File: config.mk
export PLATFORM = ihp-sg13g2
export DESIGN_NAME = custom_rptr_empty_fwft_flat
export DESIGN_NICKNAME = d
export VERILOG_FILES = /design/src/rtl/async_fifo_pkg.sv /design/src/rtl/custom_rptr_empty_fwft_if.sv /design/src/rtl/custom_gray2bin.sv /design/src/rtl/custom_rptr_empty_fwft.sv /design/src/flat_wrapper.sv
export SDC_FILE = /design/constraint.sdc
export NUM_CORES = 1
export LEC_CHECK = 0
export CORE_AREA = 20 20 159 93
export DETAILED_ROUTE_END_ITERATION = 7
export DIE_AREA = 0 0 179 113
export DONT_BUFFER_PORTS = 1
export GPL_TIMING_DRIVEN = 0
export HOLD_SLACK_MARGIN = 0.03
export MAX_ROUTING_LAYER = Metal4
export SYNTH_ARGS = -nofsm -noshare
export SYNTH_HDL_FRONTEND = slang
export SYNTH_SLANG_ARGS = --single-unit
File: constraint.sdc
create_clock -name rclk_i -period 1.5 [get_ports rclk_i]
set_clock_uncertainty 0.1 [all_clocks]
set_input_delay 0.075 -clock rclk_i [delete_from_list [all_inputs] [get_ports rclk_i]]
set_output_delay 0.075 -clock rclk_i [all_outputs]
set_load 0.02 [all_outputs]
File: src/rtl/async_fifo_pkg.sv
// Shared types and pointer-code helpers for the async FIFO read and write sides.
package async_fifo_pkg;

    localparam int ADDRSIZE_DEF = 4;
    localparam int DATASIZE_DEF = 8;

    typedef logic [ADDRSIZE_DEF:0]   ptr_t;
    typedef logic [ADDRSIZE_DEF-1:0] addr_t;
    typedef logic [DATASIZE_DEF-1:0] data_t;

    function automatic ptr_t bin2gray(input ptr_t b);
        return (b >> 1) ^ b;
    endfunction

    function automatic ptr_t gray2bin(input ptr_t g);
        ptr_t b;
        for (int i = 0; i <= ADDRSIZE_DEF; i++) begin
            b[i] = ^(g >> i);
        end
        return b;
    endfunction

endpackage

File: src/rtl/custom_rptr_empty_fwft_if.sv
// Consumer-side handshake of the FWFT read port.
interface custom_rptr_empty_fwft_if #(
    parameter int DATASIZE = async_fifo_pkg::DATASIZE_DEF
);
    logic                ren;
    logic [DATASIZE-1:0] rdata;
    logic                rvalid;
    logic                fifo_empty;
    logic                fifo_almost_empty;
    logic                rd_underflow;

    modport master (
        output ren,
        input  rdata, rvalid, fifo_empty, fifo_almost_empty, rd_underflow
    );

    modport slave (
        input  ren,
        output rdata, rvalid, fifo_empty, fifo_almost_empty, rd_underflow
    );
endinterface

File: src/rtl/custom_gray2bin.sv
// Combinational Gray-to-binary converter; bit i is the XOR of all Gray bits at or above i.
module custom_gray2bin #(
    parameter int W = 5
) (
    input  logic [W-1:0] gray,
    output logic [W-1:0] bin
);

    always_comb begin
        bin = '0;
        for (int i = 0; i < W; i++) begin
            bin[i] = ^(gray >> i);
        end
    end

endmodule

File: src/rtl/custom_rptr_empty_fwft.sv
// Read-domain pointer/empty controller with a first-word-fall-through output register.
module custom_rptr_empty_fwft
    import async_fifo_pkg::*;
#(
    parameter int ADDRSIZE      = ADDRSIZE_DEF,
    parameter int DATASIZE      = DATASIZE_DEF,
    parameter int AEMPTY_THRESH = 2
) (
    input  logic                     rclk_i,
    input  logic                     rrst_n_i,
    custom_rptr_empty_fwft_if.slave  rd,
    input  logic [ADDRSIZE:0]        wptr_sync2_rdclk,
    input  logic [DATASIZE-1:0]      rdata_mem,
    output logic [ADDRSIZE-1:0]      rd_addr,
    output logic [ADDRSIZE:0]        rptr_g
);

    localparam logic [ADDRSIZE:0] THRESH = (ADDRSIZE+1)'(AEMPTY_THRESH);

    logic [ADDRSIZE:0]   rbin_reg;
    logic [ADDRSIZE:0]   rbin_next;
    logic [ADDRSIZE:0]   rgray_next;
    logic [ADDRSIZE:0]   wbin_sync;
    logic [ADDRSIZE:0]   level_next;
    logic                mem_empty;
    logic                mem_empty_val;
    logic                pop;
    logic [DATASIZE-1:0] rdata_q;
    logic                rvalid_q;
    logic                aempty_q;
    logic                underflow_q;

    custom_gray2bin #(.W(ADDRSIZE+1)) u_wptr_g2b (
        .gray (wptr_sync2_rdclk),
        .bin  (wbin_sync)
    );

    // Memory is only popped when it has a word and the output register is free or being drained.
    assign pop           = ~mem_empty & (~rvalid_q | rd.ren);
    assign rbin_next     = rbin_reg + {{ADDRSIZE{1'b0}}, pop};
    assign rgray_next    = (rbin_next >> 1) ^ rbin_next;
    assign mem_empty_val = (rgray_next == wptr_sync2_rdclk);
    // Modulo subtraction keeps a full memory (MSBs differ) distinct from an empty one.
    assign level_next    = wbin_sync - rbin_next;
    assign rd_addr       = rbin_reg[ADDRSIZE-1:0];

    always_ff @(posedge rclk_i) begin
        if (!rrst_n_i) begin
            rbin_reg    <= '0;
            rptr_g      <= '0;
            mem_empty   <= 1'b1;
            rdata_q     <= '0;
            rvalid_q    <= 1'b0;
            aempty_q    <= 1'b1;
            underflow_q <= 1'b0;
        end else begin
            rbin_reg    <= rbin_next;
            rptr_g      <= rgray_next;
            mem_empty   <= mem_empty_val;
            aempty_q    <= (level_next <= THRESH) | mem_empty_val;
            underflow_q <= rd.ren & ~rvalid_q;
            if (pop) begin
                rdata_q  <= rdata_mem;
                rvalid_q <= 1'b1;
            end else if (rd.ren & rvalid_q) begin
                rvalid_q <= 1'b0;
            end
        end
    end

    assign rd.rdata             = rdata_q;
    assign rd.rvalid            = rvalid_q;
    assign rd.fifo_empty        = ~rvalid_q;
    assign rd.fifo_almost_empty = aempty_q;
    assign rd.rd_underflow      = underflow_q;

endmodule

File: src/flat_wrapper.sv
// flat-port wrapper written by rule: the top's interface ports become plain ports
module custom_rptr_empty_fwft_flat import async_fifo_pkg::*;
#(
    parameter int ADDRSIZE      = ADDRSIZE_DEF,
    parameter int DATASIZE      = DATASIZE_DEF,
    parameter int AEMPTY_THRESH = 2
)
  (rclk_i, rrst_n_i, wptr_sync2_rdclk, rdata_mem, rd_addr, rptr_g, rd_ren, rd_rdata, rd_rvalid, rd_fifo_empty, rd_fifo_almost_empty, rd_rd_underflow);
  custom_rptr_empty_fwft_if #(.DATASIZE(DATASIZE)) rd_i ();
  input  logic rclk_i;
  input  logic rrst_n_i;
  input  logic [ADDRSIZE:0] wptr_sync2_rdclk;
  input  logic [DATASIZE-1:0] rdata_mem;
  output logic [ADDRSIZE-1:0] rd_addr;
  output logic [ADDRSIZE:0] rptr_g;
  input wire logic [$bits(rd_i.ren)-1:0] rd_ren;
  output wire logic [$bits(rd_i.rdata)-1:0] rd_rdata;
  output wire logic [$bits(rd_i.rvalid)-1:0] rd_rvalid;
  output wire logic [$bits(rd_i.fifo_empty)-1:0] rd_fifo_empty;
  output wire logic [$bits(rd_i.fifo_almost_empty)-1:0] rd_fifo_almost_empty;
  output wire logic [$bits(rd_i.rd_underflow)-1:0] rd_rd_underflow;
  assign rd_i.ren = rd_ren;
  assign rd_rdata = rd_i.rdata;
  assign rd_rvalid = rd_i.rvalid;
  assign rd_fifo_empty = rd_i.fifo_empty;
  assign rd_fifo_almost_empty = rd_i.fifo_almost_empty;
  assign rd_rd_underflow = rd_i.rd_underflow;
  custom_rptr_empty_fwft #(.ADDRSIZE(ADDRSIZE), .DATASIZE(DATASIZE), .AEMPTY_THRESH(AEMPTY_THRESH)) u_core (.rclk_i(rclk_i), .rrst_n_i(rrst_n_i), .rd(rd_i), .wptr_sync2_rdclk(wptr_sync2_rdclk), .rdata_mem(rdata_mem), .rd_addr(rd_addr), .rptr_g(rptr_g));
endmodule
File: ihp-sg13g2_excerpts/config.mk
# Excerpt of ihp-sg13g2/config.mk
# The design's config.mk overrides what is set with ?=.
export DONT_USE_CELLS += \
sg13g2_lgcp_1 \
sg13g2_sighold \
sg13g2_slgcp_1 \
sg13g2_dfrbp_2
export IO_PLACER_V ?= Metal2
export IO_PLACER_H ?= Metal3
export MIN_ROUTING_LAYER    ?= Metal2
export MAX_ROUTING_LAYER    ?= Metal5
File: ihp-sg13g2_excerpts/tech.lef
# Excerpt of ihp-sg13g2/lef/sg13g2_tech.lef
LAYER Metal2
  TYPE ROUTING ;
  DIRECTION VERTICAL ;
  PITCH 0.48 ;
  WIDTH 0.20 ;
END Metal2
LAYER Metal3
  TYPE ROUTING ;
  DIRECTION HORIZONTAL ;
  PITCH 0.42 ;
  WIDTH 0.20 ;
END Metal3
LAYER Metal4
  TYPE ROUTING ;
  DIRECTION VERTICAL ;
  PITCH 0.48 ;
  WIDTH 0.20 ;
END Metal4
LAYER Metal5
  TYPE ROUTING ;
  DIRECTION HORIZONTAL ;
  PITCH 0.42 ;
  WIDTH 0.20 ;
END Metal5
# Excerpt of ihp-sg13g2/lef/sg13g2_stdcell.lef
SITE CoreSite
  CLASS CORE ;
  SIZE 0.48 BY 3.78 ;
END CoreSite
File: ihp-sg13g2_excerpts/setRC.tcl
# Excerpt of ihp-sg13g2/setRC.tcl
# Resistance in kohm and capacitance in pF, per um of wire. Final timing uses extracted values instead.
set_layer_rc -layer Metal2 -resistance 2.53519E-03 -capacitance 1.69121E-04
set_layer_rc -layer Metal3 -resistance 1.54329E-03 -capacitance 1.82832E-04
set_layer_rc -layer Metal4 -resistance 6.31424E-04 -capacitance 1.66454E-04
set_layer_rc -layer Metal5 -resistance 6.84051E-04 -capacitance 8.57431E-05
set_wire_rc -signal -resistance 2.07259E-03 -capacitance 1.73072E-04
set_wire_rc -clock -resistance 2.48603E-03 -capacitance 1.44812E-04
File: ihp-sg13g2_excerpts/cells.lib
/* An excerpt, not the whole library; the values are those that the flow read. Cells: for some kinds
   of gate, the type with the most instances after synthesis of run 1. Some cells of the worst setup
   path after layout of run 1 are included. Delay tables are given for some arcs of that path, cut
   to the rows and columns near its slews and loads. Of an arc's conditions, only those that set its
   delay on the path are kept. Other cells, attributes and tables are omitted. */
/* ihp-sg13g2/lib/sg13g2_stdcell_typ_1p20V_25C.lib */
library (sg13g2_stdcell_typ_1p20V_25C) {
  delay_model : table_lookup;
  capacitive_load_unit (1,pf);
  leakage_power_unit : "1pW";
  time_unit : "1ns";
  voltage_unit : "1V";
  nom_temperature : 25;
  nom_voltage : 1.2;
  operating_conditions (sg13g2_stdcell_typ_1p20V_25C) {
    process : 1;
    temperature : 25;
    voltage : 1.2;
  }
  lu_table_template (TIMING_DELAY_7x7ds1) {
    variable_1 : input_net_transition;
    variable_2 : total_output_net_capacitance;
  }
  cell (sg13g2_a21oi_1) {
    area : 9.072;
    cell_leakage_power : 114.477;
    pin (Y) {
      direction : "output";
      function : "!((A1*A2)+B1)";
    }
    pin (A1) {
      direction : "input";
      capacitance : 0.00301392;
    }
    pin (A2) {
      direction : "input";
      capacitance : 0.00304949;
    }
    pin (B1) {
      direction : "input";
      capacitance : 0.00287829;
    }
  }
  cell (sg13g2_a221oi_1) {
    area : 14.5152;
    pin (Y) {
      direction : "output";
      function : "!((A1*A2)+(B1*B2)+C1)";
      timing () {
        related_pin : "A2";
        timing_sense : negative_unate;
        timing_type : combinational;
        when : "(A1 * B1 * !B2 * !C1)";
        cell_rise (TIMING_DELAY_7x7ds1) {
          index_1 ("0.0186, 0.0966, 0.174");
          index_2 ("0.001, 0.0234");
          values ( \
            "0.118621, 0.318279", \
            "0.148888, 0.349803", \
            "0.16945, 0.373222" \
          );
        }
      }
    }
    pin (A1) {
      direction : "input";
      capacitance : 0.00296655;
    }
    pin (A2) {
      direction : "input";
      capacitance : 0.00300247;
    }
    pin (B1) {
      direction : "input";
      capacitance : 0.00292453;
    }
    pin (B2) {
      direction : "input";
      capacitance : 0.00302059;
    }
    pin (C1) {
      direction : "input";
      capacitance : 0.0028559;
    }
  }
  cell (sg13g2_buf_2) {
    area : 9.072;
    pin (X) {
      direction : "output";
      function : "A";
      timing () {
        related_pin : "A";
        timing_sense : positive_unate;
        timing_type : combinational;
        cell_rise (TIMING_DELAY_7x7ds1) {
          index_1 ("0.0186, 0.0966, 0.174");
          index_2 ("0.001, 0.0468");
          values ( \
            "0.0560683, 0.126202", \
            "0.0935084, 0.164723", \
            "0.117733, 0.190429" \
          );
        }
      }
    }
    pin (A) {
      direction : "input";
      capacitance : 0.00261926;
    }
  }
  cell (sg13g2_dfrbpq_1) {
    area : 48.9888;
    cell_leakage_power : 510.516;
    pin (Q) {
      direction : "output";
      function : "IQ";
    }
    pin (CLK) {
      direction : "input";
      capacitance : 0.00276968;
    }
    pin (D) {
      direction : "input";
      capacitance : 0.00141962;
    }
    pin (RESET_B) {
      direction : "input";
      capacitance : 0.00508666;
    }
    ff (IQ,IQN) {
      clear : "RESET_B'";
      clocked_on : "CLK";
      next_state : "D";
    }
  }
  cell (sg13g2_dfrbpq_2) {
    area : 50.8032;
    pin (Q) {
      direction : "output";
      function : "IQ";
      timing () {
        related_pin : "CLK";
        timing_sense : non_unate;
        timing_type : rising_edge;
        cell_fall (TIMING_DELAY_7x7ds1) {
          index_1 ("0.0186, 0.0966, 0.174");
          index_2 ("0.001, 0.0468");
          values ( \
            "0.166796, 0.229169", \
            "0.204373, 0.266674", \
            "0.229688, 0.291984" \
          );
        }
      }
    }
    pin (CLK) {
      direction : "input";
      capacitance : 0.00277906;
    }
    pin (D) {
      direction : "input";
      capacitance : 0.00142328;
    }
    pin (RESET_B) {
      direction : "input";
      capacitance : 0.00513072;
    }
    ff (IQ,IQN) {
      clear : "RESET_B'";
      clocked_on : "CLK";
      next_state : "D";
    }
  }
  cell (sg13g2_mux2_1) {
    area : 18.144;
    pin (X) {
      direction : "output";
      function : "(!S*A0)+(S*A1)";
      timing () {
        related_pin : "S";
        timing_sense : negative_unate;
        timing_type : combinational;
        when : "(A0 * !A1)";
        cell_fall (TIMING_DELAY_7x7ds1) {
          index_1 ("0.0966, 0.174");
          index_2 ("0.001, 0.0234");
          values ( \
            "0.171992, 0.237997", \
            "0.193266, 0.259153" \
          );
        }
      }
    }
    pin (A0) {
      direction : "input";
      capacitance : 0.00278055;
    }
    pin (A1) {
      direction : "input";
      capacitance : 0.00288461;
    }
    pin (S) {
      direction : "input";
      capacitance : 0.00505031;
    }
  }
  cell (sg13g2_nand2_1) {
    area : 7.2576;
    cell_leakage_power : 81.2456;
    pin (Y) {
      direction : "output";
      function : "!(A*B)";
    }
    pin (A) {
      direction : "input";
      capacitance : 0.00288593;
    }
    pin (B) {
      direction : "input";
      capacitance : 0.00297812;
    }
  }
  cell (sg13g2_nor4_2) {
    area : 21.7728;
    pin (Y) {
      direction : "output";
      function : "!(A+B+C+D)";
      timing () {
        related_pin : "D";
        timing_sense : negative_unate;
        timing_type : combinational;
        cell_fall (TIMING_DELAY_7x7ds1) {
          index_1 ("0.0186, 0.0966, 0.174");
          index_2 ("0.001, 0.0468");
          values ( \
            "0.023581, 0.0761434", \
            "0.047281, 0.122949", \
            "0.0596324, 0.158041" \
          );
        }
      }
    }
    pin (A) {
      direction : "input";
      capacitance : 0.00575888;
    }
    pin (B) {
      direction : "input";
      capacitance : 0.00571716;
    }
    pin (C) {
      direction : "input";
      capacitance : 0.00567206;
    }
    pin (D) {
      direction : "input";
      capacitance : 0.00553397;
    }
  }
  cell (sg13g2_o21ai_1) {
    area : 9.072;
    cell_leakage_power : 126.64;
    pin (Y) {
      direction : "output";
      function : "!((A1+A2)*B1)";
    }
    pin (A1) {
      direction : "input";
      capacitance : 0.00337155;
    }
    pin (A2) {
      direction : "input";
      capacitance : 0.0033406;
    }
    pin (B1) {
      direction : "input";
      capacitance : 0.00320963;
    }
  }
  cell (sg13g2_xnor2_1) {
    area : 14.5152;
    cell_leakage_power : 194.767;
    pin (Y) {
      direction : "output";
      function : "!(A^B)";
    }
    pin (A) {
      direction : "input";
      capacitance : 0.00562179;
    }
    pin (B) {
      direction : "input";
      capacitance : 0.00508831;
    }
  }
}
### Yosys cells after proc, flatten, opt, wreduce, memory -nomap -nowiden

Cells that the tools add are included.

* add/subtract/negate cells: 2
* $lt $le $gt $ge: 1
* eq/ne operators: 1
* multiplexer cells: 2
* bitwise gates (word level): 8
* reduce and logical (&&, ||, !) cells: 6

Operator list (number)
* XOR reduction 5 bit: 5
* adder 5 x 1 -> 5 bit: 1
* == test 5 bit: 1
* less-or-equal comparator 5 x 2 -> 1 bit (second input constant): 1
* subtractor 5 bit: 1
* XOR 4 x 5 -> 5 bit: 1
* AND 1 bit: 3
* two-way mux 1 bit: 2
* NOT 1 bit: 2
* bitwise OR 1 bit: 2
* nonzero test 2 bit: 1

* bits in registers: 22
* input bits: 16
* output and inout bits: 21

### Depth between registers and ports, before layout

Gate-level depths: netlist of run 1.

* depth in word-level cells: 7
* mapped depth: 8
* mapped depth without buffers: 7

### Modules after synthesis

A second synthesis of run 1 with hierarchy kept.

* cells, all modules: 175
* area total of the unflattened synthesis: 2603.6 µm²

Modules (own cells, without submodules)
* custom_rptr_empty_fwft: instances 1, cells an instance 168, area an instance 2518.3 µm², seq. area each 1028.8 µm²
* custom_gray2bin: instances 1, cells an instance 7, area an instance 85.3 µm², seq. area each 0.0 µm²

### Worst setup path after synthesis of run 1

OpenSTA, ideal clock, no wires.

* kind: reg-to-reg
* from: register u_core.rbin_reg[2]
* to: register u_core.aempty_q, in the netlist u_core.rd.fifo_almost_empty
* library setup time: 0.138 ns
* data arrival time: 1.326 ns
* required time: 1.262 ns
* slack: -0.065 ns
* cell stages (with the launch flop): 9
* path buffers: 1
* cells stage by stage: dfrbpq_1 buf_8 inv_2 nor4_2 xor2_1 inv_1 nor4_1 nor4_1 a221oi_1

* cells in the longest elaborated chain, start to end: 4
* elaborated cells on any way between the ends: 6
* classes of those cells: add/sub (2); order compare (1); eq/ne (1); bitwise (2)

Ends and longest elaborated chain
* from (decl): RTL line custom_rptr_empty_fwft.sv:20 `logic [ADDRSIZE:0] rbin_reg;`
* from (signal assigned): RTL line custom_rptr_empty_fwft.sv:57 `rbin_reg <= rbin_next;`
* adder 5 x 1 -> 5 bit *: RTL line custom_rptr_empty_fwft.sv:40 `assign rbin_next = rbin_reg + {{ADDRSIZE{1'b0}}, pop};`
* subtractor 5 bit or XOR 4 x 5 -> 5 bit (tied branches): RTL line custom_rptr_empty_fwft.sv:44, custom_rptr_empty_fwft.sv:41
* less-or-equal comparator 5 x 2 -> 1 bit or == test 5 bit (tied branches): RTL line custom_rptr_empty_fwft.sv:60, custom_rptr_empty_fwft.sv:42
* bitwise OR 1 bit *: RTL line custom_rptr_empty_fwft.sv:60 `aempty_q <= (level_next <= THRESH) | mem_empty_val;`
* to (signal assigned): RTL line custom_rptr_empty_fwft.sv:60
* to (decl): RTL line custom_rptr_empty_fwft.sv:30 `logic aempty_q;`

Mark *: on every way between the ends. The rest lies on a longest branch, timed or not.
A chain may end at the register's enable or synchronous reset.

### Final worst setup path of run 1

* from: register u_core.rvalid_q, in the netlist u_core.rd.rvalid
* to: register u_core.aempty_q, in the netlist u_core.rd.fifo_almost_empty

* cells in the longest elaborated chain, start to end: 7
* elaborated cells on any way between the ends: 9
* classes of those cells: add/sub (2); order compare (1); eq/ne (1); bitwise (5)

Ends and longest elaborated chain
* from (decl): RTL line custom_rptr_empty_fwft.sv:29 `logic rvalid_q;`
* from (signal assigned): RTL line custom_rptr_empty_fwft.sv:53 `rvalid_q <= 1'b0;`
* from (signal assigned): RTL line custom_rptr_empty_fwft.sv:64 `rvalid_q <= 1'b1;`
* from (signal assigned): RTL line custom_rptr_empty_fwft.sv:66 `rvalid_q <= 1'b0;`
* NOT 1 bit *: RTL line custom_rptr_empty_fwft.sv:39 `assign pop = ~mem_empty & (~rvalid_q | rd.ren);`
* bitwise OR 1 bit *: RTL line custom_rptr_empty_fwft.sv:39
* AND 1 bit *: RTL line custom_rptr_empty_fwft.sv:39
* adder 5 x 1 -> 5 bit *: RTL line custom_rptr_empty_fwft.sv:40
* subtractor 5 bit or XOR 4 x 5 -> 5 bit (tied branches): RTL line custom_rptr_empty_fwft.sv:44, custom_rptr_empty_fwft.sv:41
* less-or-equal comparator 5 x 2 -> 1 bit or == test 5 bit (tied branches): RTL line custom_rptr_empty_fwft.sv:60, custom_rptr_empty_fwft.sv:42
* bitwise OR 1 bit *: RTL line custom_rptr_empty_fwft.sv:60

Marked as above.

### Use of the excerpt's cells after synthesis of run 1

Cells by type
* a21oi_1: number 24, area of all instances 217.7 µm²
* dfrbpq_1: number 21, area of all instances 1028.8 µm²
* o21ai_1: number 18, area of all instances 163.3 µm²
* xnor2_1: number 17, area of all instances 246.8 µm²
* nand2_1: number 17, area of all instances 123.4 µm²
* mux2_1: number 6, area of all instances 108.9 µm²
* a221oi_1: number 4, area of all instances 58.1 µm²
* nor4_2: number 3, area of all instances 65.3 µm²
* buf_2: number 1, area of all instances 9.1 µm²
* types not in the excerpt (22): number 78, area of all instances 725.7 µm²
* total: number 189, area of all instances 2747.0 µm²

### Cell delays on the worst setup path of the routed design of run 1

With extracted wires. A load is pins plus wire; the timer also models wire resistance, so a delay can differ from the table's value at that load.

* kind: reg-to-reg
* launch clock arrival: 0.1385 ns

Arcs
* dfrbpq_2: pins CLK->Q, edge in and out rise->fall, input wire delay 0.0000 ns, input transition 0.0264 ns, load 0.0440 pF, cell delay 0.2282 ns, output arrival 0.3668 ns
* nor2b_2: pins B_N->Y, edge in and out fall->fall, input wire delay 0.0010 ns, input transition 0.0804 ns, load 0.0237 pF, cell delay 0.1290 ns, output arrival 0.4967 ns
* nor2_2: pins A->Y, edge in and out fall->rise, input wire delay 0.0006 ns, input transition 0.0533 ns, load 0.0278 pF, cell delay 0.1328 ns, output arrival 0.6300 ns
* mux2_1: pins S->X, edge in and out rise->fall, input wire delay 0.0002 ns, input transition 0.1301 ns, load 0.0136 pF, cell delay 0.2181 ns, output arrival 0.8483 ns
* nor4_2: pins C->Y, edge in and out fall->rise, input wire delay 0.0002 ns, input transition 0.0651 ns, load 0.0045 pF, cell delay 0.1269 ns, output arrival 0.9754 ns
* buf_2: pins A->X, edge in and out rise->rise, input wire delay 0.0000 ns, input transition 0.1104 ns, load 0.0271 pF, cell delay 0.1383 ns, output arrival 1.1138 ns
* and4_1: pins D->X, edge in and out rise->rise, input wire delay 0.0004 ns, input transition 0.0666 ns, load 0.0071 pF, cell delay 0.1794 ns, output arrival 1.2936 ns
* nor4_2: pins D->Y, edge in and out rise->fall, input wire delay 0.0001 ns, input transition 0.0546 ns, load 0.0045 pF, cell delay 0.0393 ns, output arrival 1.3329 ns
* a221oi_1: pins A2->Y, edge in and out fall->rise, input wire delay 0.0000 ns, input transition 0.0451 ns, load 0.0059 pF, cell delay 0.1730 ns, output arrival 1.5060 ns

* data arrival time: 1.5061 ns
* required time: 1.3887 ns
* slack: -0.1174 ns

==> load_flow_metrics.sql, run 1 <==
INSERT INTO impl_metrics (metric_group, metric, value, unit) VALUES
('outcome', 'run_status', 'finished with violations', ''),
('outcome', 'failed_checks', 'setup timing', ''),
('power', 'p_leak', '0.376', 'uW'),
('worst_setup_path', 'critical_path.startpoint', 'u_core.rd.rvalid', ''),
('worst_hold_path', 'timing.hold.worst.start', 'wptr_sync2_rdclk[4]', ''),
('clocking', 'clk_transition_reported_paths', '0.03', 'ns'),
('worst_setup_path', 'cpMaxStageDelayCell', 'sg13g2_dfrbpq_2', ''),
('power', 'intPower', '1170', 'uW'),
('power', 'switching_power_summed_over_all_nets', '302', 'uW'),
('final_layout', 'insertedDiodeCount', '0', ''),
('timing', 'period_share', '108', '%'),
('timing', 'fmaxAchievable', '618', 'MHz'),
('final_layout', 'finish.net_count', '282', ''),
('final_layout', 'drive_above_1_share', '15.7', '%'),
('clocking', 'cts-root-buf', 'sg13g2_buf_8', ''),
('grt', 'grt_pass1_wl', '10100', 'um'),
('place', 'routabilityCongestion', '0.571', ''),
('synth', 'synthMostInstantiatedCell', 'sg13g2_a21oi_1', ''),
('timing', 'slew-limit-headroom', '90.9', '%'),
('die', 'floorplan.core_area', '9440', 'sq um'),
('grt', 'antenna_found_initial', '0', ''),
('clocking', 'clock_path_buffers', '2', ''),
('worst_setup_path', 'cp-end-kind', 'flip-flop', ''),
('die', 'die_width', '179', 'um'),
('worst_setup_path', 'cp_slowest_stage_delay', '0.23', 'ns'),
('worst_setup_path', 'path_cells', 'nor2b_2 > nor2_2 > mux2_1 > nor4_2 > buf_2 > and4_1 > nor4_2 > a221oi_1', ''),
('clocking', 'cts_num_sinks', '21', ''),
('timing', 'rsz0062_at_grt', 'true', ''),
('power', 'power.share.switching', '20.5', '%'),
('power', 'power.clock.fraction', '27.1', '%'),
('synth', 'postSynthCellCount', '189', ''),
('die', 'chipHeight', '113', 'um'),
('synth', 'synthDominantAreaCellType', 'sg13g2_dfrbpq_1', ''),
('die', 'die_area', '20200', 'sq um'),
('timing', 'timing.final.max_slew_violations', '0', ''),
('worst_hold_path', 'min_path_type', 'primary input to flip-flop', ''),
('synth', 'avgSynthCellArea', '14.5', 'sq um'),
('final_layout', 'post-route-cell-area', '3750', 'sq um'),
('routing', 'detailroute.via_count', '1549', ''),
('timing', 'finalCriticalPeriod', '1.62', 'ns'),
('clocking', 'clkLatencyLatePin', '0.14', 'ns'),
('timing', 'number_of_max_fanout_violations_in_the_final_report', '0', ''),
('worst_setup_path', 'setup.worst_path.class', 'flip-flop to flip-flop', ''),
('synth', 'yosys_register_bits', '21', ''),
('synth', 'synth_flop_cell', 'sg13g2_dfrbpq_1', ''),
('place', 'place_hpwl', '4740', 'um'),
('clocking', 'h-tree-depth', '2', ''),
('routing', 'drt.antenna.violating_nets', '0', ''),
('final_layout', 'syn_to_final_growth', '36.5', '%'),
('timing', 'setup_violations', '2', ''),
('die', 'tapcell.inserted', '0', ''),
('synth', 'synth_top_cell_area_share', '37.5', '%'),
('grt', 'first_global_vias', '1562', ''),
('grt', 'grt_overflow_total', '0', ''),
('power', 'max-vdd-ir-drop', '8880', 'uV'),
('timing', 'fin_ws', '-0.117', 'ns'),
('routing', 'initialDrtViolationCount', '132', ''),
('die', 'fp-row-count', '18', ''),
('power', 'pwr-share-seq', '56.1', '%'),
('routing', 'drtPass1Iterations', '4', ''),
('synth', 'netlist_top_cells_count', 'sg13g2_a21oi_1, sg13g2_dfrbpq_1, sg13g2_o21ai_1', ''),
('routing', 'route.final.wire_length', '6470', 'um'),
('synth', 'seq_area_frac_synth', '37.5', '%'),
('clocking', 'numCtsBuffers', '5', ''),
('worst_setup_path', 'worst_path_maximum_fanout', '6', ''),
('grt', 'grt_start_max_net_pins', '9', ''),
('clocking', 'cts_tree', 'done', ''),
('worst_setup_path', 'critical_path_arrival', '1.51', 'ns'),
('place', 'placedInstanceArea', '3040', 'sq um'),
('place', 'numPortBuffers', '0', ''),
('worst_setup_path', 'timing.rr.start', 'u_core.rd.rvalid', '');
==> final timing paths <==
path / endpoint / slack [ns] / cells past startpoint
min: u_core.rd.fifo_almost_empty / 0.05 / 2
max: u_core.rd.fifo_almost_empty / -0.12 / 8
min reg2reg: u_core.rd.rdata[6] / 0.28 / 2
max reg2reg: u_core.rd.fifo_almost_empty / -0.12 / 8
==> power by group through the flow <==
stage | registers (uW) | clock network (uW) | logic, uW
final | 828 | 399 | 248
after global routing | 831 | 440 | 272
after CTS | 830 | 413 | 240
after detailed placement | 836 | 0 | 180
after global placement | 835 | 0 | 165
after floorplan | 828 | 0 | 140
==> through the flow <==
stage                     util [%]  setup slack (ns)  power, uW  std cells
after CTS                     39.5           -0.0877       1480        266
final                         39.7            -0.117       1480        267
after detailed placement      32.2            -0.484       1020        223
after global routing          39.7            -0.213       1540        267
after global placement        31.1            -0.213       1000        209
after floorplan                  -           0.00426        968        209
==> logic make-up after synthesis <==
kind of cell	after synthesis	share of synthesized area, %
AOI/OAI and AO/OA	52	18.7
xor gates and xnor gates	21	11.1
buffers and inverters	22	6.14
DFF	21	37.5
muxes	6	3.96
other	1	0.264
and+or+nand+nor	66	22.4
==> timing repair <==
action                                  in CTS  in global routing
hold buffers                                15                  0
setup buffers                               20                  1
gates cloned                                 0                  0
hold endpoints to repair                    14                  0
resized for setup                           29                  4
pin swaps                                   16                  6
endpoints found under the setup margin       4                  3
==> layer usage <==
metal | vias up | routed length (um) | GRT usage, %
Metal5 | - | 0 | -
Metal4 | 0 | 387 | 0
Metal3 | 67 | 2470 | 6.06
Metal2 | 679 | 3610 | 12.1
Metal1 | 803 | - | -
==> worst max-delay path, delay by kind of cell (launching register included) <==
| kind | cells | cell delay (ns) |
|---|---|---|
| simple gates | 5 | 0.61 |
| flops | 1 | 0.23 |
| compound gates | 1 | 0.17 |
| buf+inv | 1 | 0.14 |
| mux | 1 | 0.22 |
==> cell usage in the layout, fill, tap and decap left out, drive strengths merged, types with 2 or more instances in the layout <==
master,netlist,layout
dfrbpq,21,21
a21o,5,5
a21oi,24,24
tiehi,1,21
nor3,6,6
xor2,4,4
and4,2,2
inv,10,13
a221oi,4,4
dlygate4sd3,0,15
and2,4,4
nand3,3,3
nor2,13,13
o21ai,18,18
nand2b,4,4
buf,12,52
mux2,6,6
nor4,7,7
xnor2,17,17
nor2b,5,5
nand2,18,18
==> layout make-up <==
type                    instances  area, sq um
multi-input cells             145         1620
repair buffers                 50          606
fillers                       607         5690
clock inverters                 3         16.3
flip-flops and latches         21         1040
tie cells                      21          152
plain buffers                  12          136
inverters                      10         61.7
clock buffers                   5          118
Power figures use the tool's default switching activity.
==> inputs of run 2 (changes only) <==
CAP_MARGIN = 40   (was unset)
CORE_AREA = 18 18 157 91   (was 20 20 159 93)
DIE_AREA = 0 0 175 109   (was 0 0 179 113)
==> run 2 against run 1 <==
  * The run still ends with setup timing unresolved
  * Wire length increased by 3.5%
  * Count of clock-buffer cells in the layout unchanged
  * Sequential power about the same
  * Final cell count decreased by 2.2%
  * Non-clock buffer count decreased by 6
  * Flip-flop and latch count unchanged
  * Die area decreased by 5.7%
  * Core utilization decreased by 2.7 points
  * Critical endpoint unchanged
  * Largest cell class unchanged
==> load_flow_metrics.sql, run 2 (synthesis gave the netlist of run 1 again) <==
INSERT INTO impl_metrics (metric_group, metric, value, unit) VALUES
('worst_setup_path', 'cp-end-kind', 'flip-flop', ''),
('clocking', 'numCtsBuffers', '5', ''),
('worst_setup_path', 'cp-start-kind', 'flip-flop', ''),
('grt', 'grt_pass1_wl', '10500', 'um'),
('worst_setup_path', 'cpLargestDelayFamily', 'simple AND/OR/NAND/NOR gates', ''),
('routing', 'detailroute.via_count', '1504', ''),
('power', 'max-vdd-ir-drop', '3650', 'uV'),
('worst_setup_path', 'path_cells', 'buf_8 > buf_16 > nor2b_2 > o21ai_1 > a221oi_1 > nor4_2 > buf_2 > and4_1 > nor4_2 > a221oi_1', ''),
('clocking', 'clkLatencyLatePin', '0.14', 'ns'),
('clocking', 'cts_num_sinks', '21', ''),
('die', 'initial_core_util', '27.6', '%'),
('power', 'fin_total_pwr', '1480', 'uW'),
('place', 'routabilityCongestion', '0.583', ''),
('die', 'chipHeight', '109', 'um'),
('routing', 'post-route-drc-count', '0', ''),
('final_layout', 'layout_commonest_cell', 'sg13g2_buf_1', ''),
('die', 'die_area', '19100', 'sq um'),
('worst_setup_path', 'worst_path_maximum_fanout', '8', ''),
('worst_setup_path', 'cp_data_required_time', '1.38', 'ns'),
('clocking', 'cts_tree', 'done', ''),
('place', 'numPortBuffers', '0', ''),
('outcome', 'failed_checks', 'setup timing', ''),
('worst_setup_path', 'critical_path_arrival', '1.52', 'ns'),
('place', 'placedInstanceArea', '3040', 'sq um'),
('final_layout', 'finish.net_count', '276', ''),
('worst_setup_path', 'timing.critical_path.buf_inv', '3', ''),
('final_layout', 'insertedDiodeCount', '0', ''),
('final_layout', 'commonest_non_fill_non_tap_cells_in_the_layout', 'sg13g2_buf_1, sg13g2_a21oi_1, sg13g2_tiehi', ''),
('die', 'die_width', '175', 'um'),
('final_layout', 'drive_above_1_share', '14.6', '%'),
('clocking', 'clk_transition_reported_paths', '0.03', 'ns'),
('final_layout', 'final-instance-count-excl-fill', '261', ''),
('routing', 'route.final.wire_length', '6690', 'um'),
('die', 'tapcell.inserted', '0', ''),
('final_layout', 'syn_to_final_growth', '34.3', '%'),
('clocking', 'cts-root-buf', 'sg13g2_buf_8', ''),
('die', 'design.portCount', '37', ''),
('timing', 'hold_viol_final', '0', ''),
('power', 'p_leak', '0.415', 'uW'),
('worst_setup_path', 'setup.worst_path.class', 'flip-flop to flip-flop', ''),
('outcome', 'run_status', 'finished with violations', ''),
('grt', 'grt_overflow_total', '0', ''),
('die', 'fp-row-count', '19', ''),
('timing', 'timing.final.max_slew_violations', '0', ''),
('final_layout', 'post-route-cell-area', '3690', 'sq um'),
('place', 'preCtsSetupSlack', '-0.604', 'ns'),
('routing', 'vias_per_cell', '5.76', ''),
('job', 'maxCapViolations', '0', ''),
('die', 'floorplan.core_area', '9960', 'sq um'),
('timing', 'period_share', '110', '%'),
('timing', 'worst_hold_slack', '0.0341', 'ns'),
('final_layout', 'number_of_flip_flops_under_the_largest_register_name', '8', ''),
('routing', 'post_drt_wl_per_cell', '25.6', 'um'),
('grt', 'antenna_found_initial', '0', ''),
('worst_setup_path', 'cp_slowest_stage_delay', '0.22', 'ns'),
('timing', 'fin_ws', '-0.143', 'ns'),
('grt', 'gr-usage-all-layers', '6.74', '%'),
('power', 'p_per_area', '402', 'nW/um^2'),
('routing', 'initialDrtViolationCount', '105', ''),
('timing', 'setup_violations', '2', ''),
('timing', 'finalCriticalPeriod', '1.64', 'ns'),
('routing', 'drtPass1Iterations', '4', ''),
('place', 'dp_cells', '223', ''),
('timing', 'fmaxAchievable', '608', 'MHz'),
('routing', 'drt.antenna.violating_nets', '0', ''),
('worst_hold_path', 'min_path_type', 'primary input to flip-flop', ''),
('timing', 'rsz0062_at_grt', 'true', ''),
('timing', 'tightestPinTransition', '0.267', 'ns'),
('grt', 'grt_start_max_net_pins', '9', ''),
('worst_setup_path', 'cpMaxStageDelayCell', 'sg13g2_dfrbpq_2', ''),
('grt', 'first_global_vias', '1578', ''),
('place', 'place_hpwl', '5070', 'um'),
('timing', 'number_of_max_fanout_violations_in_the_final_report', '0', ''),
('timing', 'slew-limit-headroom', '89.4', '%'),
('clocking', 'clock_path_buffers', '2', ''),
('clocking', 'h-tree-depth', '2', '');
[run 2: cell count changes in the layout (fill, tap and decap cells not counted)]
| cell | previous run | this run |
|---|---|---|
| sg13g2_buf_4 | 1 | 0 |
| sg13g2_buf_16 | 1 | 2 |
| sg13g2_nor4_1 | 0 | 2 |
| sg13g2_buf_2 | 7 | 5 |
| sg13g2_dlygate4sd3_1 | 15 | 11 |
| sg13g2_buf_8 | 11 | 12 |
| sg13g2_nor4_2 | 7 | 5 |
| sg13g2_a21o_1 | 4 | 5 |
| sg13g2_a21o_2 | 1 | 0 |
| sg13g2_buf_1 | 32 | 31 |
[run 2: area by class of cell]
class,instances,area (sq um)
Buffer,12,136
Clock buffer,5,118
Clock inverter,3,16.3
Fill cell,638,6270
Inverter,10,61.7
Multi-Input combinational cell,145,1600
Sequential cell,21,1040
Tie cell,21,152
Timing Repair Buffer,44,570
[run 2: worst paths after layout]
| path | from | endpoint | slack [ns] | cells past startpoint |
|---|---|---|---|---|
| setup reg to reg | u_core.rbin_reg[0] | u_core.rd.fifo_almost_empty | -0.14 | 10 |
| hold reg to reg | u_core.rd.rvalid | u_core.rd.rd_underflow | 0.24 | 1 |
| setup / recovery | u_core.rbin_reg[0] | u_core.rd.fifo_almost_empty | -0.14 | 10 |
| hold / removal | wptr_sync2_rdclk[4] | u_core.rd.fifo_almost_empty | 0.03 | 2 |
[run 2: power by group]
group | switching, uW | internal [uW] | total (uW)
clock network | 156 | 252 | 408
registers | 30.6 | 797 | 828
logic | 125 | 120 | 245
total | 311 | 1170 | 1480
[run 2: layer usage]
| layer | GRT usage [%] | up-vias | wire (um) | share of wire (%) |
|---|---|---|---|---|
| Metal4 | 0.0716 | 0 | 154 | 2.3 |
| Metal5 | - | - | 0 | 0 |
| Metal2 | 10.5 | 678 | 3110 | 46 |
| Metal3 | 8.95 | 36 | 3430 | 51 |
| Metal1 | - | 790 | - | - |
[run 2: stage by stage]
step	TNS [ns]	utilization, %
floorplan	0	-
global placement	-0.552	29.5
detailed placement	-1.25	30.5
CTS	-0.223	36.6
global route	-0.461	37.0
finish	-0.222	37.0
[run 2: repair_timing]
item	in CTS	in global routing
gates resized for setup	28	4
endpoints found under the hold margin	14	0
hold buffers	11	0
setup endpoints to repair	5	2
setup buffers	17	3
pin swaps	11	8
==> inputs of run 3 (changes only) <==
--- a/constraint.sdc
+++ b/constraint.sdc
@@ -3,3 +3,3 @@
 set_input_delay 0.075 -clock rclk_i [delete_from_list [all_inputs] [get_ports rclk_i]]
 set_output_delay 0.075 -clock rclk_i [all_outputs]
-set_load 0.02 [all_outputs]
+set_load 0.005 [all_outputs]
==> run 3 against run 2 <==
  * The flow still finishes with violations (setup timing)
  * Non-clock buffer count is 4 higher
  * Global-route usage hardly changed
  * Power is 1.5% lower
  * Die area stayed put
  * Sequential share of layout area is 0.37 points lower
==> load_flow_metrics.sql, run 3 (synthesis gave the netlist of run 1 again) <==
INSERT INTO impl_metrics (metric_group, metric, value, unit) VALUES
('worst_setup_path', 'worst_r2r_endpoint', 'u_core.rd.fifo_almost_empty', ''),
('worst_setup_path', 'timing.rr.start', 'u_core.rbin_reg[0]', ''),
('place', 'routabilityCongestion', '0.583', ''),
('clocking', 'clk_transition_reported_paths', '0.03', 'ns'),
('routing', 'post-route-drc-count', '0', ''),
('power', 'p_leak', '0.409', 'uW'),
('clocking', 'cts_num_sinks', '21', ''),
('timing', 'worst_hold_slack', '0.0367', 'ns'),
('final_layout', 'layout.filler_cells', '655', ''),
('die', 'floorplan.core_area', '9960', 'sq um'),
('worst_setup_path', 'critical_path_arrival', '1.49', 'ns'),
('grt', 'antenna_found_initial', '0', ''),
('grt', 'first_global_vias', '1701', ''),
('die', 'initial_core_util', '27.6', '%'),
('worst_hold_path', 'hold_worst_path_end', 'u_core.rd.fifo_almost_empty', ''),
('timing', 'finalCriticalPeriod', '1.60', 'ns'),
('timing', 'timing.final.max_slew_violations', '0', ''),
('worst_setup_path', 'cp-end-kind', 'flip-flop', ''),
('final_layout', 'drive_above_1_share', '17.4', '%'),
('final_layout', 'post-route-cell-area', '3740', 'sq um'),
('timing', 'rsz0062_at_grt', 'true', ''),
('worst_hold_path', 'timing.hold.worst.start', 'wptr_sync2_rdclk[4]', ''),
('timing', 'total_negative_setup_slacks', '-0.158', 'ns'),
('power', 'p_per_area', '390', 'nW/um^2'),
('worst_setup_path', 'cp-start-kind', 'flip-flop', ''),
('final_layout', 'finish.net_count', '280', ''),
('die', 'die_area', '19100', 'sq um'),
('worst_hold_path', 'min_path_type', 'primary input to flip-flop', ''),
('final_layout', 'layout_commonest_cell', 'sg13g2_buf_1', ''),
('timing', 'tightestPinTransition', '0.228', 'ns'),
('worst_hold_path', 'min_path_cells', '2', ''),
('die', 'design.portCount', '37', ''),
('final_layout', 'syn_to_final_growth', '36.1', '%'),
('grt', 'grt_overflow_total', '0', ''),
('place', 'placedInstanceArea', '3000', 'sq um'),
('routing', 'vias_per_cell', '5.77', ''),
('final_layout', 'final-instance-count-excl-fill', '265', ''),
('clocking', 'cts_tree', 'done', ''),
('die', 'fp-row-count', '19', ''),
('clocking', 'numCtsBuffers', '5', ''),
('final_layout', 'commonest_non_fill_non_tap_cells_in_the_layout', 'sg13g2_buf_1, sg13g2_a21oi_1, sg13g2_tiehi', ''),
('worst_setup_path', 'critical_path.startpoint', 'u_core.rbin_reg[0]', ''),
('worst_setup_path', 'setup.worst_path.class', 'flip-flop to flip-flop', ''),
('outcome', 'failed_checks', 'setup timing', ''),
('timing', 'fin_ws', '-0.0956', 'ns'),
('routing', 'initialDrtViolationCount', '135', ''),
('clocking', 'clkLatencyLatePin', '0.14', 'ns'),
('grt', 'gr-usage-all-layers', '6.70', '%'),
('job', 'maxCapViolations', '0', ''),
('timing', 'setup_violations', '2', ''),
('clocking', 'cts-root-buf', 'sg13g2_buf_8', ''),
('timing', 'period_share', '106', '%'),
('grt', 'grt_pass1_wl', '10700', 'um'),
('timing', 'slew-limit-headroom', '90.9', '%'),
('power', 'fin_total_pwr', '1460', 'uW'),
('final_layout', 'number_of_flip_flops_under_the_largest_register_name', '8', ''),
('routing', 'detailroute.via_count', '1529', ''),
('grt', 'grt_start_max_net_pins', '9', ''),
('place', 'place_hpwl', '5060', 'um'),
('die', 'die_width', '175', 'um'),
('clocking', 'clock_path_buffers', '2', ''),
('timing', 'hold_viol_final', '0', ''),
('routing', 'route.final.wire_length', '6660', 'um'),
('worst_setup_path', 'cp_data_required_time', '1.40', 'ns'),
('worst_setup_path', 'ff2ff_setup_slack', '-0.1', 'ns'),
('timing', 'number_of_max_fanout_violations_in_the_final_report', '0', ''),
('outcome', 'run_status', 'finished with violations', ''),
('final_layout', 'insertedDiodeCount', '0', ''),
('worst_setup_path', 'worst_path_maximum_fanout', '5', ''),
('routing', 'drt.antenna.violating_nets', '0', ''),
('place', 'dp_cells', '223', ''),
('worst_setup_path', 'reg2reg_depth', '10', ''),
('die', 'tapcell.inserted', '0', ''),
('die', 'chipHeight', '109', 'um'),
('clocking', 'h-tree-depth', '2', ''),
('routing', 'drtPass1Iterations', '4', ''),
('routing', 'post_drt_wl_per_cell', '25.1', 'um'),
('power', 'max-vdd-ir-drop', '7670', 'uV'),
('place', 'numPortBuffers', '0', ''),
('timing', 'fmaxAchievable', '627', 'MHz');
==> run 3: per-stage QoR <==
stage	utilization (%)	setup WS, ns
2_1_floorplan	-	0.00332
3_5_place_dp	30.1	-0.607
3_3_place_gp	29.1	-0.356
5_1_grt	37.5	-0.241
6_report	37.5	-0.0956
4_1_cts	36.7	-0.158
==> run 3: worst max-delay path, stage by stage, from the launching register on <==
cell and delay [ns]:
sg13g2_dfrbpq_2 0.20, sg13g2_buf_8 0.08, sg13g2_buf_16 0.06, sg13g2_buf_1 0.09, sg13g2_nor3_1 0.06, sg13g2_mux2_1 0.16, sg13g2_nor4_2 0.22, sg13g2_buf_2 0.15
sg13g2_a21oi_2 0.06, sg13g2_nor4_2 0.14, sg13g2_a221oi_1 0.13
==> run 3: routing by layer <==
layer | GRT usage, % | vias up | share of wire (%) | wire length [um]
Metal4 | 0 | 0 | 2.5 | 165
Metal5 | - | - | 0 | 0
Metal1 | - | 796 | - | -
Metal2 | 10.4 | 699 | 46 | 3100
Metal3 | 8.95 | 34 | 51 | 3400
==> run 3: repair_timing <==
action	in CTS	in global routing
endpoints found under the setup margin	5	3
resized for setup	31	16
pin swaps	15	14
setup buffers	22	5
hold endpoints to repair	12	0
hold buffers	10	0
==> run 3: report_power, final <==
part | total (uW) | switching (uW) | internal (uW)
registers | 813 | 15.7 | 797
logic | 250 | 127 | 124
clock network | 395 | 143 | 251
total | 1460 | 286 | 1170
==> run 3: worst max-delay path by stage <==
stage,to,depth (start not counted)
6_report,u_core.rd.fifo_almost_empty,10
5_1_grt,u_core.rd.fifo_almost_empty,11
4_1_cts,u_core.rd.fifo_almost_empty,11
3_5_place_dp,u_core.rd.fifo_almost_empty,9
3_3_place_gp,u_core.rd.fifo_almost_empty,8
2_1_floorplan,u_core.rd.fifo_almost_empty,8
==> run 3: cell type report <==
cell class | count | area (sq um) | area share, %
Sequential cell | 21 | 1040 | 27.7
Tie cell | 21 | 152 | 4.08
Clock inverter | 3 | 16.3 | 0.437
Buffer | 11 | 129 | 3.45
Inverter | 10 | 67.1 | 1.80
Multi-Input combinational cell | 145 | 1630 | 43.5
Clock buffer | 5 | 118 | 3.16
Timing Repair Buffer | 49 | 593 | 15.9
